## src/rtl/clock_control.sv

```systemverilog
// Clock control front-end: 1 Hz prescaler, button synchronise/debounce,
// Set auto-repeat and the RUN -> SET_HOUR -> SET_MIN mode FSM. Every output
// is a registered single-cycle strobe or level consumed by clock_counters.
module clock_control #(
   parameter int unsigned TICK_DIV        = 50_000_000,
   parameter int unsigned DEBOUNCE_CYCLES = 1_000_000,
   parameter int unsigned REPEAT_DELAY    = 25_000_000,
   parameter int unsigned REPEAT_PERIOD   = 10_000_000,
   parameter int unsigned BLINK_DIV       = 25_000_000
) (
   input  logic       i_Clock,
   input  logic       i_Reset_n,
   input  logic       i_Button_Mode,
   input  logic       i_Button_Set,
   output logic       o_Reset_Sec,
   output logic       o_Enable_Increment,
   output logic       o_Enable_Count_Sec,
   output logic       o_Enable_Count_Min,
   output logic       o_Enable_Count_Hour,
   output logic [1:0] o_Mode,
   output logic       o_Blink
);

   localparam int unsigned TW = $clog2(TICK_DIV + 1);
   localparam int unsigned DW = $clog2(DEBOUNCE_CYCLES + 1);
   localparam int unsigned RMAX = (REPEAT_DELAY > REPEAT_PERIOD) ? REPEAT_DELAY : REPEAT_PERIOD;
   localparam int unsigned RW = $clog2(RMAX + 1);
   localparam int unsigned BW = $clog2(BLINK_DIV + 1);

   typedef enum logic [1:0] {
      ST_RUN      = 2'b00,
      ST_SET_HOUR = 2'b01,
      ST_SET_MIN  = 2'b10
   } state_e;

   // Button index 0 = Mode, 1 = Set
   logic [1:0]    raw;
   logic [1:0]    sync1_q, sync2_q, deb_q, deb_prev_q;
   logic [DW-1:0] deb_cnt_q [2];
   logic          mode_press, set_press;

   state_e        state_q, state_d;
   logic [TW-1:0] presc_q, presc_d;
   logic          rep_act_q, rep_act_d;
   logic          rep_first_q, rep_first_d;
   logic [RW-1:0] rep_cnt_q, rep_cnt_d;
   logic          blink_q, blink_d;
   logic [BW-1:0] blink_cnt_q, blink_cnt_d;
   logic          rst_sec_q, rst_sec_d;
   logic          inc_q, inc_d;
   logic          sec_q, sec_d;
   logic          min_q, min_d;
   logic          hour_q, hour_d;
   logic          tick, rep_fire;

   assign raw        = {i_Button_Set, i_Button_Mode};
   assign mode_press = deb_q[0] & ~deb_prev_q[0];
   assign set_press  = deb_q[1] & ~deb_prev_q[1];

   // Synchronise both buttons and accept a new level after DEBOUNCE_CYCLES equal samples
   always_ff @(posedge i_Clock or negedge i_Reset_n) begin
      if (!i_Reset_n) begin
         sync1_q    <= '0;
         sync2_q    <= '0;
         deb_q      <= '0;
         deb_prev_q <= '0;
         for (int unsigned i = 0; i < 2; i++) deb_cnt_q[i] <= '0;
      end else begin
         sync1_q    <= raw;
         sync2_q    <= sync1_q;
         deb_prev_q <= deb_q;
         for (int unsigned i = 0; i < 2; i++) begin
            if (sync2_q[i] == deb_q[i]) begin
               deb_cnt_q[i] <= '0;
            end else if (deb_cnt_q[i] == DW'(DEBOUNCE_CYCLES - 1)) begin
               deb_q[i]     <= sync2_q[i];
               deb_cnt_q[i] <= '0;
            end else begin
               deb_cnt_q[i] <= deb_cnt_q[i] + 1'b1;
            end
         end
      end
   end

   // Next-state and strobe decode: mode change, prescaler tick, increment/repeat, blink
   always_comb begin
      state_d     = state_q;
      presc_d     = presc_q;
      rep_act_d   = rep_act_q;
      rep_first_d = rep_first_q;
      rep_cnt_d   = rep_cnt_q;
      blink_d     = blink_q;
      blink_cnt_d = blink_cnt_q;
      rst_sec_d   = 1'b0;
      inc_d       = 1'b0;
      sec_d       = 1'b0;
      min_d       = 1'b0;
      hour_d      = 1'b0;

      tick     = (state_q == ST_RUN) && (presc_q == TW'(TICK_DIV - 1));
      rep_fire = rep_act_q && deb_q[1] &&
                 (rep_cnt_q == (rep_first_q ? RW'(REPEAT_DELAY - 1) : RW'(REPEAT_PERIOD - 1)));

      if (rep_act_q) begin
         if (rep_fire) begin
            rep_cnt_d   = '0;
            rep_first_d = 1'b0;
         end else begin
            rep_cnt_d = rep_cnt_q + 1'b1;
         end
      end
      if (!deb_q[1]) rep_act_d = 1'b0;

      if (state_q == ST_RUN) presc_d = tick ? '0 : presc_q + 1'b1;
      else                   presc_d = '0;

      if (state_q == ST_RUN) begin
         blink_d     = 1'b0;
         blink_cnt_d = '0;
      end else if (blink_cnt_q == BW'(BLINK_DIV - 1)) begin
         blink_d     = ~blink_q;
         blink_cnt_d = '0;
      end else begin
         blink_cnt_d = blink_cnt_q + 1'b1;
      end

      if (tick) begin
         sec_d  = 1'b1;
         min_d  = 1'b1;
         hour_d = 1'b1;
      end

      // A Mode press takes priority over a coincident Set press or repeat
      if (mode_press) begin
         rep_act_d = 1'b0;
         presc_d   = '0;
         case (state_q)
            ST_RUN:      state_d = ST_SET_HOUR;
            ST_SET_HOUR: state_d = ST_SET_MIN;
            default: begin
               state_d   = ST_RUN;
               rst_sec_d = 1'b1;
            end
         endcase
         blink_d     = (state_d != ST_RUN);
         blink_cnt_d = '0;
      end else if ((state_q != ST_RUN) && (set_press || rep_fire)) begin
         inc_d  = 1'b1;
         hour_d = (state_q == ST_SET_HOUR);
         min_d  = (state_q == ST_SET_MIN);
         if (set_press) begin
            rep_act_d   = 1'b1;
            rep_first_d = 1'b1;
            rep_cnt_d   = '0;
         end
      end
   end

   // State, counters and registered outputs
   always_ff @(posedge i_Clock or negedge i_Reset_n) begin
      if (!i_Reset_n) begin
         state_q     <= ST_RUN;
         presc_q     <= '0;
         rep_act_q   <= 1'b0;
         rep_first_q <= 1'b0;
         rep_cnt_q   <= '0;
         blink_q     <= 1'b0;
         blink_cnt_q <= '0;
         rst_sec_q   <= 1'b0;
         inc_q       <= 1'b0;
         sec_q       <= 1'b0;
         min_q       <= 1'b0;
         hour_q      <= 1'b0;
      end else begin
         state_q     <= state_d;
         presc_q     <= presc_d;
         rep_act_q   <= rep_act_d;
         rep_first_q <= rep_first_d;
         rep_cnt_q   <= rep_cnt_d;
         blink_q     <= blink_d;
         blink_cnt_q <= blink_cnt_d;
         rst_sec_q   <= rst_sec_d;
         inc_q       <= inc_d;
         sec_q       <= sec_d;
         min_q       <= min_d;
         hour_q      <= hour_d;
      end
   end

   assign o_Reset_Sec         = rst_sec_q;
   assign o_Enable_Increment  = inc_q;
   assign o_Enable_Count_Sec  = sec_q;
   assign o_Enable_Count_Min  = min_q;
   assign o_Enable_Count_Hour = hour_q;
   assign o_Mode              = state_q;
   assign o_Blink             = blink_q;

endmodule

```

## config.mk

```make
export PLATFORM = ihp-sg13g2
export DESIGN_NAME = clock_control
export DESIGN_NICKNAME = d
export VERILOG_FILES = /design/src/rtl/clock_control.sv
export SDC_FILE = /design/constraint.sdc
export NUM_CORES = 1
export LEC_CHECK = 0
export BUFFER_PORTS_ARGS = -buffer_cell sg13g2_buf_2
export CAP_MARGIN = 20
export CORE_MARGIN = 24
export CORE_UTILIZATION = 55
export DETAILED_ROUTE_END_ITERATION = 8
export PLACE_DENSITY = 0.77
export SLEW_MARGIN = 20
export SYNTH_ARGS = -nofsm -noshare
export SYNTH_HDL_FRONTEND = slang
export SYNTH_SLANG_ARGS = --single-unit
```

## constraint.sdc

```tcl
create_clock -name i_Clock -period 3.5 [get_ports i_Clock]
set_input_delay 0 -clock i_Clock [delete_from_list [all_inputs] [get_ports i_Clock]]
set_output_delay 0 -clock i_Clock [all_outputs]
set_load 0.1 [all_outputs]
```

==> qor.log, run 1 <==
qor: run_status.outcome finished with violations
qor: run_status.failed_checks fanout limit
qor: synth.synth_seq_cells 134
qor: cells_and_area.layout_commonest_cell dfrbpq_1
qor: clocking.clk_pin_slew 20 ps
qor: die.die_area 37440 sq um
qor: cells_and_area.fin_nets 701
qor: global_route.grt_max_degree 17
qor: route.detail_route.vias_per_cell 6.284
qor: route.firstDrtPassIters 4
qor: setup_path.critPathKind reg2reg
qor: global_route.first_global_vias 4598
qor: timing.fin_crit_sh 46.57%
qor: power.report.power.total 4.023 mW
qor: die.floorplan.tapcells 0
qor: die.floorplan.rows 37
qor: power.power_dens_cells 304.0 nW/um^2
qor: job.maxCapViolations 0
qor: synth.unique_masters_post_synth 32
qor: synth.synth_cells 632
qor: clocking.numCtsBuffers 49
qor: worst_hold_path.hold_path.class in2async
qor: route.route.detailed.drc 0
qor: clocking.clock_tree.root_cell buf_8
qor: timing.maxSlewHeadroom 84.74%
qor: power.clockPowerShare 47.4%
qor: setup_path.timing.critical_path.slowest_cell_delay 340 ps
qor: setup_path.timing.critical_path.required 3740 ps
qor: clocking.clockBufferDepth 3
qor: route.routed_wire_length_per_instance 23.23 um
qor: cells_and_area.num-fill-cells 918
qor: timing.unrepaired_setup_endpoints_after_global_routing false
qor: cells_and_area.layout_common_cells 134 x dfrbpq_1, 129 x nor2_1, 66 x xor2_1, 49 x xnor2_1, 41 x nand2_1
qor: power.power.switching 0.5796 mW
qor: timing.timing.final.ws_setup 1870 ps
qor: cells_and_area.antenna-diode-count 0
qor: timing.timing.final.max_slew_violations 0
qor: timing.drv_fanout 1
qor: route.iteration_0_drc_markers 259
qor: setup_path.worstPathMaxFanout 8
qor: global_route.grtUsagemetal3 8.897%
qor: place.gpl.final_weighted_congestion 0.4613
qor: timing.final-setup-viol-count 0
qor: clocking.cts_post_setup_buffers_inserted 0
qor: clocking.cts_tree done
qor: route.drt-total-wl 16280 um
qor: timing.final.setup.tns 0 ps
qor: global_route.groute.usage.overall 6.214%
qor: timing.worst_clock_skew 8.434 ps
qor: die.initial_standard_cell_utilization_of_the_core 57.24%
qor: power.switching_share 14.41%
qor: synth.synthesis.area_per_instance 18.42 sq um
qor: setup_path.crit_path_frequent_cell nand4_1
qor: setup_path.crit_path_start_kind register
qor: power.power.leakage 536.1 nW
qor: global_route.grt_util_metal4 0.2045%
qor: place.place.detailed.hpwl 11200 um
qor: cells_and_area.area_added_between_synthesis_and_finish 13.68%
qor: cells_and_area.final_layout_size_suffix_gt1_share 9.843%
qor: clocking.clk_latency 360 ps
qor: global_route.first_pass_grt_wire_length 27680 um
qor: timing.worst_slew_pin_slew 382.6 ps
qor: place.detailedPlace.worstSlack 1890 ps
qor: clocking.post_cts_resized 0
qor: global_route.grt_use_metal2 16.66%
qor: clocking.cts.htree.levels 5
qor: synth.syn_nets 636
qor: setup_path.timing.critical_path.slowest_stage_cell nand4_1
qor: synth.synth_area 11640 sq um
qor: route.route.vias.total 4405
qor: timing.hold-worst-slack 39.78 ps
qor: timing.final.min_clock_period 1630 ps
qor: timing.max_freq 613.5 MHz
qor: die.die_h 193.5 um
qor: timing.timing.final.hold_violations 0
qor: place.number_of_port_buffers 11
qor: die.floorplan.die.width 193.5 um
qor: power.p_seq_share 51.7%
qor: synth.synthesis.yosys.warnings 1
qor: setup_path.worst_ep_arrival_time 1870 ps
qor: clocking.clock_sinks 134
qor: power.largest_vdd_supply_drop 2.478 mV
qor: setup_path.crit_chain nand4_1 -> nor2_2 -> and2_1 -> nand4_1 -> o21ai_1 -> buf_1 -> nor2_1
qor: power.internal_power 3.443 mW
qor: setup_path.endpoint_kind register
qor: cells_and_area.seq_area 6565 sq um
qor: clocking.hold_buffers 2
qor: global_route.grt_most_used_layer Metal2
qor: die.ports 12
qor: global_route.global_route.overflow_total 0
qor: die.core_area 20340 sq um
qor: global_route.grt_antenna_before_repair 0
qor: cells_and_area.multi_input_area 4665 sq um
qor: power.share_comb_of_total_power 0.9%
qor: synth.yosysSeqAreaShare 56.38%
qor: route.antenna_violating_nets_post_route 0
-- area by class of cell --
class / count / share of cell area [%]
flip-flops and latches: 134 / 49.60
multi-input cells: 448 / 35.24
clock buffers: 49 / 11.36
repair buffers: 46 / 2.810
inverters: 18 / 0.7402
clock inverters: 6 / 0.2467
-- sequential cells by signal, indices dropped and copies added (netlist names) --
signal               count
o_Reset_Sec              1
o_Enable_Count_Min       1
presc_q                 26
deb_cnt_q               40
o_Enable_Increment       1
sync1_q                  2
o_Mode                   2
o_Enable_Count_Hour      1
sync2_q                  2
o_Enable_Count_Sec       1
rep_cnt_q               25
o_Blink                  1
rep_first_q              1
blink_cnt_q             25
rep_act_q                1
deb_q                    2
deb_prev_q               2
-- stage by stage --
step / cells / cell area [sq um] / util [%]
4_1_cts: 701 / 13240 / 65.07
5_1_grt: 701 / 13240 / 65.07
3_3_place_gp: 644 / 11670 / 57.35
6_report: 701 / 13240 / 65.07
3_5_place_dp: 644 / 11670 / 57.35
2_1_floorplan: 632 / 11640 / -
-- final timing paths --
check                              start            end  slack [ps]  cells after the start
min reg2reg                   sync1_q[0]     sync2_q[0]         190                      0
max reg2reg                 rep_cnt_q[0]  rep_cnt_q[24]        1870                      7
max in group asynchronous      i_Reset_n   deb_cnt_q[5]        2580                      6
max                         rep_cnt_q[0]  rep_cnt_q[24]        1870                      7
min                            i_Reset_n  rep_cnt_q[14]          40                      2
min in group i_Clock       i_Button_Mode     sync1_q[0]         100                      2
-- worst max-delay path, delay by kind of cell (launching register included) --
family / cells / cell delay [ps]
simple gates: 5 / 960
flops: 1 / 210
compound gates: 1 / 130
buf+inv: 1 / 200
-- routing by layer --
layer,wire length [um],up-vias,part of all wire (%)
Metal4,385,0,2.4
Metal2,9204,2002,57
Metal1,-,2330,-
Metal5,0,-,0
Metal3,6694,73,41
-- synth_stat cells (all sizes together) --
library cell,n,area [sq um]
a21oi,2,23.59
and2,12,108.9
and3,12,152.4
and4,14,203.2
buf,32,315.7
dfrbpq,134,6564
inv,18,97.98
mux2,2,36.29
nand2,41,297.6
nand2b,9,92.53
nand3,32,290.3
nand3b,1,12.70
nand4,33,359.3
nor2,130,947.1
nor2b,5,45.36
nor3,10,97.98
nor4,12,152.4
o21ai,12,108.9
or2,4,38.10
or3,1,14.52
or4,1,14.52
xnor2,49,711.2
xor2,66,958.0
-- power groups by stage --
stage / combinational (mW) / clock, mW / sequential, mW
after floorplan: 0.00835 / 0 / 2.10
after global placement: 0.0336 / 0 / 2.10
after detailed placement: 0.0355 / 0 / 2.10
after CTS: 0.0371 / 1.92 / 2.08
after global routing: 0.0408 / 2.00 / 2.08
final: 0.0359 / 1.91 / 2.08
-- logic make-up (layout without fill, tap and decap cells) --
family / Yosys count / after routing / share of synthesized area, %
compound gates: 14 / 14 / 1.138
buf+inv: 50 / 119 / 3.553
mux: 2 / 2 / 0.3117
flops: 134 / 134 / 56.38
simple gates: 317 / 317 / 24.28
xor+xnor: 115 / 115 / 14.34
Note: power is estimated with default switching activity, not from simulation.
==> run 2, diff against run 1 <==
--- a/config.mk
+++ b/config.mk
@@ -5,12 +5,13 @@
 export SDC_FILE = /design/constraint.sdc
 export NUM_CORES = 1
 export LEC_CHECK = 0
+export ABC_AREA = 1
 export BUFFER_PORTS_ARGS = -buffer_cell sg13g2_buf_2
 export CAP_MARGIN = 20
 export CORE_MARGIN = 24
 export CORE_UTILIZATION = 55
 export DETAILED_ROUTE_END_ITERATION = 8
-export PLACE_DENSITY = 0.77
+export PLACE_DENSITY = 0.81
 export SLEW_MARGIN = 20
 export SYNTH_ARGS = -nofsm -noshare
 export SYNTH_HDL_FRONTEND = slang
==> constraint.sdc (replaced) <==
create_clock -name i_Clock -period 1.3 [get_ports i_Clock]
set_input_delay 0 -clock i_Clock [delete_from_list [all_inputs] [get_ports i_Clock]]
set_output_delay 0 -clock i_Clock [all_outputs]
set_load 0.1 [all_outputs]
==> qor.log, run 2 <==
qor: setup_path.crit_chain nand3_1 -> nor2b_2 -> nand2_2 -> nor2b_2 -> nand3_1 -> nor4_2 -> buf_2 -> nand4_1 -> nor4_2 -> nand4_1 -> a21oi_1
qor: global_route.grt_antenna_before_repair 0 [unchanged]
qor: route.route.vias.total 6722 [+53%]
qor: place.place.detailed.instances 838 [+30%]
qor: job.maxCapViolations 0 [unchanged]
qor: global_route.first_global_vias 6407 [+39%]
qor: cells_and_area.registers.top_by_ff_count deb_cnt_q
qor: timing.timing.final.max_slew_violations 0 [unchanged]
qor: synth.unique_masters_post_synth 30 [-6.3%]
qor: timing.hold-worst-slack 97.73 ps [+57.95 ps]
qor: setup_path.endpoint_kind register
qor: timing.max_freq 481.2 MHz [-22%]
qor: die.die_area 35910 sq um [-4.1%]
qor: power.power.leakage 381.0 nW [-29%]
qor: power.clockPowerShare 48.4% [+1.0 points]
qor: synth.synth_compound_gate_area_share 2.620% [+1.5 points]
qor: global_route.first_pass_grt_wire_length 42630 um [+54%]
qor: route.drt-total-wl 31560 um [+94%]
qor: timing.unrepaired_setup_endpoints_after_global_routing true
qor: run_status.failed_checks fanout limit, setup timing
qor: clocking.cts.htree.levels 5 [unchanged]
qor: cells_and_area.reg_top3 deb_cnt_q (40), presc_q (26)
qor: clocking.clk_latency 380 ps [+20 ps]
qor: power.power_dens_cells 700.8 nW/um^2 [+130%]
qor: setup_path.worst_ep_arrival_time 2300 ps [+430 ps]
qor: timing.final.min_clock_period 2078 ps [+447.9 ps]
qor: synth.synthesis.area_per_instance 16.48 sq um [-11%]
qor: clocking.clock_sinks 134 [unchanged]
qor: synth.synthesis.yosys.warnings 1 [unchanged]
qor: power.switching_share 16.02% [+1.6 points]
qor: setup_path.reg2reg_slack -780 ps [-2650 ps]
qor: die.floorplan.rows 36 [-2.7%]
qor: synth.synthMostInstantiatedCell dfrbpq_1
qor: setup_path.r2r_start blink_cnt_q[2]
qor: timing.final-setup-viol-count 82 [+82]
qor: clocking.clk_pin_slew 30 ps [about the same]
qor: worst_hold_path.min-delay-start i_Button_Mode
qor: synth.yosysSeqAreaShare 59.61% [+3.2 points]
qor: clocking.clock_tree.root_cell buf_8
qor: setup_path.timing.critical_path.required 1520 ps [-2220 ps]
qor: clocking.clockBufferDepth 3 [unchanged]
qor: setup_path.worstPathMaxFanout 3 [-5]
qor: setup_path.critPathLaunch blink_cnt_q[2]
qor: setup_path.reg2regPathDepth 11 [+4]
qor: power.power.switching 1.773 mW [+210%]
qor: route.antenna_violating_nets_post_route 0 [unchanged]
qor: place.place.detailed.hpwl 13070 um [+17%]
qor: timing.timing.final.ws_setup -777.9 ps [-2648 ps]
qor: cells_and_area.area_added_between_synthesis_and_finish 43.45%
qor: synth.synthXorXnorAreaFrac 0.9227% [-13 points]
qor: die.ports 12 [unchanged]
qor: die.core_area 19200 sq um [-5.6%]
qor: cells_and_area.final_layout_size_suffix_gt1_share 38.11% [+28 points]
qor: die.initial_standard_cell_utilization_of_the_core 57.34% [+0.10 points]
qor: place.number_of_port_buffers 11 [unchanged]
qor: cells_and_area.final_cell_count_no_fill 976 [+39%]
qor: setup_path.critPathKind reg2reg
qor: global_route.grt_max_degree 17 [unchanged]
qor: die.floorplan.tapcells 0 [unchanged]
qor: global_route.global_route.overflow_total 0 [unchanged]
qor: synth.synth_cells 668 [+5.7%]
qor: synth.synth_area 11010 sq um [-5.4%]
qor: timing.worst_clock_skew 19.04 ps [+10.61 ps]
qor: timing.drv_fanout 1 [unchanged]
qor: timing.final.setup.tns -25250 ps [-25250 ps]
qor: cells_and_area.layout_common_cells 172 x buf_1, 122 x dfrbpq_1, 86 x nor2_1, 69 x nor3_2, 67 x buf_2
qor: run_status.outcome finished with violations
qor: synth.synth_seq_cells 134 [unchanged]
qor: power.report.power.total 11.07 mW [+180%]
qor: synth.combinational_family_with_the_most_area_after_synthesis simple AND/OR/NAND/NOR gates
qor: power.internal_power 9.296 mW [+170%]
qor: timing.worst_slew_pin_slew 290.5 ps [-92.13 ps]
qor: synth.synth.top_cells.by_area dfrbpq_1 60%, nor2_1 8.6%, nor3_1 8.6%, inv_1 4.4%, nand2_1 4.0%
qor: place.gpl.final_weighted_congestion 0.4874 [+5.7%]
qor: cells_and_area.layout_commonest_cell buf_1
qor: global_route.groute.usage.overall 10.07% [+3.9 points]
qor: route.detail_route.vias_per_cell 6.887 [+9.6%]
qor: power.share_comb_of_total_power 1.1% [+0.2 points]
qor: setup_path.timing.critical_path.slowest_cell_delay 230 ps [-110 ps]
qor: cells_and_area.flip_flop_count_of_the_largest_register_after_layout 40 [unchanged]
qor: timing.timing.final.hold_violations 0 [unchanged]
qor: setup_path.timing.critical_path.slowest_stage_cell nor4_2
qor: route.routed_wire_length_per_instance 32.34 um [+39%]
qor: worst_hold_path.hold_path.class in2reg
qor: die.die_h 189.5 um [-2.1%]
qor: synth.ys_top_cells_by_count 134 x dfrbpq_1, 130 x nor2_1, 104 x nor3_1, 90 x inv_1, 61 x nand2_1
qor: timing.maxSlewHeadroom 88.42% [+3.7 points]
qor: cells_and_area.fin_nets 974 [+39%]
qor: synth.ys.flop_type dfrbpq_1
qor: power.largest_vdd_supply_drop 11.28 mV [+360%]
qor: timing.fin_crit_sh 159.8% [+110 points]
qor: clocking.numCtsBuffers 49 [unchanged]
qor: setup_path.crit_path_start_kind register
qor: synth.synth_simple_gate_area_share 31.36% [+7.1 points]
qor: die.floorplan.die.width 189.5 um [-2.1%]
qor: route.route.detailed.drc 0 [unchanged]
qor: synth.syn_nets 672 [+5.7%]
qor: power.p_seq_share 50.5% [-1.2 points]
qor: route.iteration_0_drc_markers 704 [+170%]
qor: synth.synth_top_area_share 59.61% [+3.2 points]
qor: route.firstDrtPassIters 5 [+1]
qor: cells_and_area.num-fill-cells 524 [-43%]
qor: synth.synthMuxAreaShare 0.3295% [+0.018 points]
qor: clocking.cts_tree done
qor: synth.synth_top_area_cell dfrbpq_1
qor: worst_hold_path.timing.hold.worst_path_depth 2
qor: cells_and_area.antenna-diode-count 0 [unchanged]
## run 2: cell count changes after synthesis, moves of 7 or more
cell,previous run,this run
nand2_1,41,61
buf_1,19,7
and3_1,12,3
nand4_1,33,13
a21oi_1,1,14
nor3_1,9,104
and2_1,12,5
xor2_1,66,3
nand2_2,0,8
xnor2_1,49,4
nand3_1,32,14
nor2b_2,0,14
inv_1,18,90
and4_1,14,2
## run 2: layer usage
metal / GRT usage [%] / vias up / routed length (um)
Metal1: - / 2902 / -
Metal3: 12.58 / 611 / 11050
Metal5: 0 / - / 55
Metal2: 27.85 / 3203 / 15620
Metal4: 1.825 / 6 / 4832
## run 2: final cells by class
cell class              count  area [sq um]  share of cell area, %
clock buffers              51          1519                  9.614
clock inverters             6         32.66                 0.2068
inverters                  91         593.3                  3.756
multi-input cells         435          4714                  29.84
flip-flops and latches    134          6586                  41.70
repair buffers            259          2351                  14.89
## run 2: per-stage QoR
| step | utilization, % | worst slack, ps | instance area, sq um |
|---|---|---|---|
| detailed placement | 64.64 | -346.3 | 12410 |
| finish | 82.26 | -777.9 | 15800 |
| global route | 82.26 | -853.6 | 15800 |
| CTS | 78.71 | -301.2 | 15120 |
| floorplan | - | -366.3 | 11140 |
| global placement | 64.64 | -181.5 | 12410 |
## run 2: final timing paths
check / end
max in group asynchronous: rep_cnt_q[12]
worst max-delay path: blink_cnt_q[24]
worst min-delay path: sync1_q[0]
worst max register to register: blink_cnt_q[24]
min in group asynchronous: deb_cnt_q[33]
worst min register to register: sync2_q[0]
## run 2: worst max-delay path, delay by kind of cell, from the launching register on
kind	cells	cell delay, ps
AOI/OAI and AO/OA	1	140
buffers and inverters	1	170
DFF	1	190
and+or+nand+nor	9	1420
## run 2: cell families (layout without fill, tap and decap cells)
logic type / Yosys count / in the layout
compound gates: 31 / 31
xor+xnor: 7 / 7
buf+inv: 99 / 407
flops: 134 / 134
mux: 2 / 2
simple gates: 395 / 395
## run 2: repair_timing
| action | in CTS | in global routing |
|---|---|---|
| endpoints found under the setup margin | 66 | 100 |
| pin swaps | 44 | 64 |
| setup buffers | 132 | 82 |
| hold endpoints to repair | 5 | 0 |
| resized for setup | 80 | 192 |
| hold buffers | 3 | 0 |
## run 2: power by group through the flow
stage | clock network [mW] | registers [mW] | logic (mW)
after floorplan | 0 | 5.64 | 0.0178
after global placement | 0 | 5.64 | 0.0969
after detailed placement | 0 | 5.64 | 0.102
after CTS | 5.20 | 5.60 | 0.110
after global routing | 5.55 | 5.59 | 0.130
final | 5.36 | 5.59 | 0.119
==> run 3, diff against run 2 <==
--- a/config.mk
+++ b/config.mk
@@ -9,9 +9,10 @@
 export BUFFER_PORTS_ARGS = -buffer_cell sg13g2_buf_2
 export CAP_MARGIN = 20
 export CORE_MARGIN = 24
-export CORE_UTILIZATION = 55
+export CORE_UTILIZATION = 28
 export DETAILED_ROUTE_END_ITERATION = 8
-export PLACE_DENSITY = 0.81
+export PLACE_DENSITY = 0.48
+export SETUP_SLACK_MARGIN = 0.05
 export SLEW_MARGIN = 20
 export SYNTH_ARGS = -nofsm -noshare
 export SYNTH_HDL_FRONTEND = slang
==> constraint.sdc (replaced) <==
create_clock -name i_Clock -period 1.3 [get_ports i_Clock]
set_input_delay 0 -clock i_Clock [delete_from_list [all_inputs] [get_ports i_Clock]]
set_output_delay 0 -clock i_Clock [all_outputs]
set_load 0.005 [all_outputs]
==> qor.log, run 3 (synthesis gave the netlist of run 2 again) <==
qor: run_status.outcome finished with violations
qor: run_status.failed_checks fanout limit, setup timing
qor: power.power_dens_cells 686.0 nW/um^2 [-2.1%]
qor: die.floorplan.die.width 246.3 um [+30%]
qor: cells_and_area.fin_nets 1010 [+3.7%]
qor: setup_path.worstPathMaxFanout 3 [unchanged]
qor: clocking.clockBufferDepth 3 [unchanged]
qor: setup_path.crit_path_start_kind register
qor: die.die_h 246.3 um [+30%]
qor: global_route.grt_max_degree 17 [unchanged]
qor: power.power.leakage 1498 nW [+290%]
qor: cells_and_area.seq_area 6579 sq um [-0.11%]
qor: die.floorplan.tapcells 0 [unchanged]
qor: setup_path.critPathKind reg2reg
qor: clocking.clock_sinks 134 [unchanged]
qor: power.p_seq_share 51.3% [+0.8 points]
qor: setup_path.timing.critical_path.required 1540 ps [+20 ps]
qor: timing.timing.final.hold_violations 0 [unchanged]
qor: global_route.first_global_vias 5806 [-9.4%]
qor: place.detailedPlace.worstSlack -310.3 ps [+35.94 ps]
qor: cells_and_area.multi_input_area 4516 sq um [-4.2%]
qor: timing.timing.final.max_slew_violations 0 [unchanged]
qor: timing.final-setup-viol-count 56 [-32%]
qor: route.routed_wire_length_per_instance 20.66 um [-36%]
qor: die.floorplan.rows 51 [+42%]
qor: timing.drv_fanout 1 [unchanged]
qor: cells_and_area.reg_top3 deb_cnt_q (40), presc_q (26)
qor: timing.worst_slew_pin_slew 256.0 ps [-34.45 ps]
qor: cells_and_area.layout_common_cells 224 x buf_1, 126 x dfrbpq_1, 95 x nor2_1, 68 x inv_1
qor: cells_and_area.final_area 15910 sq um [+0.73%]
qor: die.ports 12 [unchanged]
qor: die.initial_standard_cell_utilization_of_the_core 28.81% [-29 points]
qor: timing.worst_clock_skew 15.12 ps [-3.925 ps]
qor: clocking.clk_pin_slew 20 ps [about the same]
qor: route.firstDrtPassIters 4 [-1]
qor: die.core_area 38220 sq um [+99%]
qor: job.maxCapViolations 0 [unchanged]
qor: power.share_comb_of_total_power 1.1% [about the same]
qor: place.place.detailed.hpwl 13640 um [+4.4%]
qor: global_route.first_pass_grt_wire_length 35040 um [-18%]
qor: clocking.clock_tree.root_cell buf_8
qor: worst_hold_path.hold_path.class in2reg
qor: timing.unrepaired_setup_endpoints_after_global_routing true
qor: power.internal_power 9.308 mW [+0.13%]
qor: global_route.groute.usage.overall 4.784% [-5.3 points]
qor: cells_and_area.area_added_between_synthesis_and_finish 44.50%
qor: cells_and_area.registers.top_by_ff_count deb_cnt_q
qor: route.route.vias.total 5478 [-19%]
qor: cells_and_area.final_layout_size_suffix_gt1_share 30.50% [-7.6 points]
qor: power.power.switching 1.606 mW [-9.4%]
qor: timing.max_freq 615.0 MHz [+28%]
qor: timing.maxSlewHeadroom 89.79% [+1.4 points]
qor: cells_and_area.num-fill-cells 2324 [+340%]
qor: place.place.detailed.instances 855 [+2.0%]
qor: power.largest_vdd_supply_drop 13.28 mV [+18%]
qor: die.die_area 60670 sq um [+69%]
qor: clocking.cts_tree done
qor: cells_and_area.antenna-diode-count 0 [unchanged]
qor: route.antenna_violating_nets_post_route 0 [unchanged]
qor: setup_path.worst_ep_arrival_time 1860 ps [-440 ps]
qor: route.iteration_0_drc_markers 207 [-71%]
qor: global_route.grt_use_metal2 13.08% [-15 points]
qor: power.clockPowerShare 47.6% [-0.8 points]
qor: setup_path.endpoint_kind register
qor: power.switching_share 14.71% [-1.3 points]
qor: global_route.global_route.overflow_total 0 [unchanged]
qor: place.gpl.final_weighted_congestion 0.4572 [-6.2%]
qor: clocking.cts.htree.levels 5 [unchanged]
qor: global_route.grt_antenna_before_repair 0 [unchanged]
qor: place.place_area 12540 sq um [+1.0%]
qor: route.detail_route.vias_per_cell 5.408 [-21%]
qor: cells_and_area.layout_commonest_cell buf_1
qor: route.route.detailed.drc 0 [unchanged]
qor: clocking.numCtsBuffers 49 [unchanged]
qor: timing.timing.final.ws_setup -326.1 ps [+451.9 ps]
qor: place.number_of_port_buffers 11 [unchanged]
qor: global_route.grt_util_metal4 0.2830% [-1.5 points]
qor: global_route.grtUsagemetal3 6.514% [-6.1 points]
qor: cells_and_area.final_cell_count_no_fill 1013 [+3.8%]
qor: timing.final.min_clock_period 1626 ps [-451.9 ps]
qor: route.drt-total-wl 20930 um [-34%]
qor: global_route.grt_most_used_layer Metal2
qor: timing.hold-worst-slack 99.87 ps [+2.145 ps]
qor: cells_and_area.flip_flop_count_of_the_largest_register_after_layout 40 [unchanged]
qor: timing.fin_crit_sh 125.1% [-35 points]
qor: clocking.clk_latency 380 ps [about the same]
==> run 3: cell count changes in the layout (fill, tap and decap cells not counted), sizes merged <==
cell	before	now
buf	307	344
==> run 3: worst paths after layout <==
check	startpoint	to	slack, ps	cells past startpoint
min in group asynchronous	i_Reset_n	deb_cnt_q[24]	250	2
setup / recovery	deb_cnt_q[21]	deb_cnt_q[37]	-330	18
setup reg to reg	deb_cnt_q[21]	deb_cnt_q[37]	-330	18
hold reg to reg	sync1_q[0]	sync2_q[0]	190	0
max in group asynchronous	i_Reset_n	rep_cnt_q[16]	480	4
hold / removal	i_Button_Mode	sync1_q[0]	100	2
==> run 3: area by class of cell <==
class	count	share of cell area, %
clock buffer	52	9.589
clock inverter	6	0.2052
inverter	91	3.694
multi-input combinational	435	28.38
sequential	134	41.35
timing repair buffer	295	16.78
==> run 3: critical path, stage by stage (launching register included) <==
cell and delay, ps:
dfrbpq_1 180, nand3_1 100, buf_1 100, nor2b_2 60
nand2_2 60, nor2b_2 60, nand2_2 60, nor2b_2 70
nand2_2 60, nor2b_2 60, nand2_2 60, nor3_2 100
nand2_2 90, nor2_2 90, nand2_2 80, buf_1 90
nor2b_2 60, nor2_1 50, nor3_2 60
==> run 3: layer usage <==
layer   wire, um  share of wire [%]  up-vias
Metal1         -                  -     2994
Metal4       426                2.0        4
Metal5        11              0.053        -
Metal2     12680                 61     2407
Metal3      7808                 37       73
==> run 3: stage by stage <==
stage,total power [mW],setup TNS [ps],utilization (%)
finish,10.92,-9574,41.64
global route,11.21,-19590,41.64
CTS,10.97,-9803,40.64
detailed placement,5.749,-8105,32.81
global placement,5.743,-6812,32.81
floorplan,5.661,-6323,-
==> run 3: power by group through the flow <==
stage	registers, mW	logic (mW)	clock network, mW
after floorplan	5.64	0.0178	0
after global placement	5.64	0.104	0
after detailed placement	5.64	0.108	0
after CTS	5.60	0.116	5.25
after global routing	5.60	0.134	5.48
final	5.60	0.119	5.20
==> run 3: what timing repair did <==
| action | 4_1_cts | 5_1_grt |
|---|---|---|
| cloned | 0 | 0 |
| setup endpoints to repair | 74 | 96 |
| pin swaps | 35 | 50 |
| gates resized for setup | 76 | 133 |
| setup buffers | 185 | 84 |
| hold endpoints to repair | 4 | 0 |
| hold buffers | 3 | 0 |
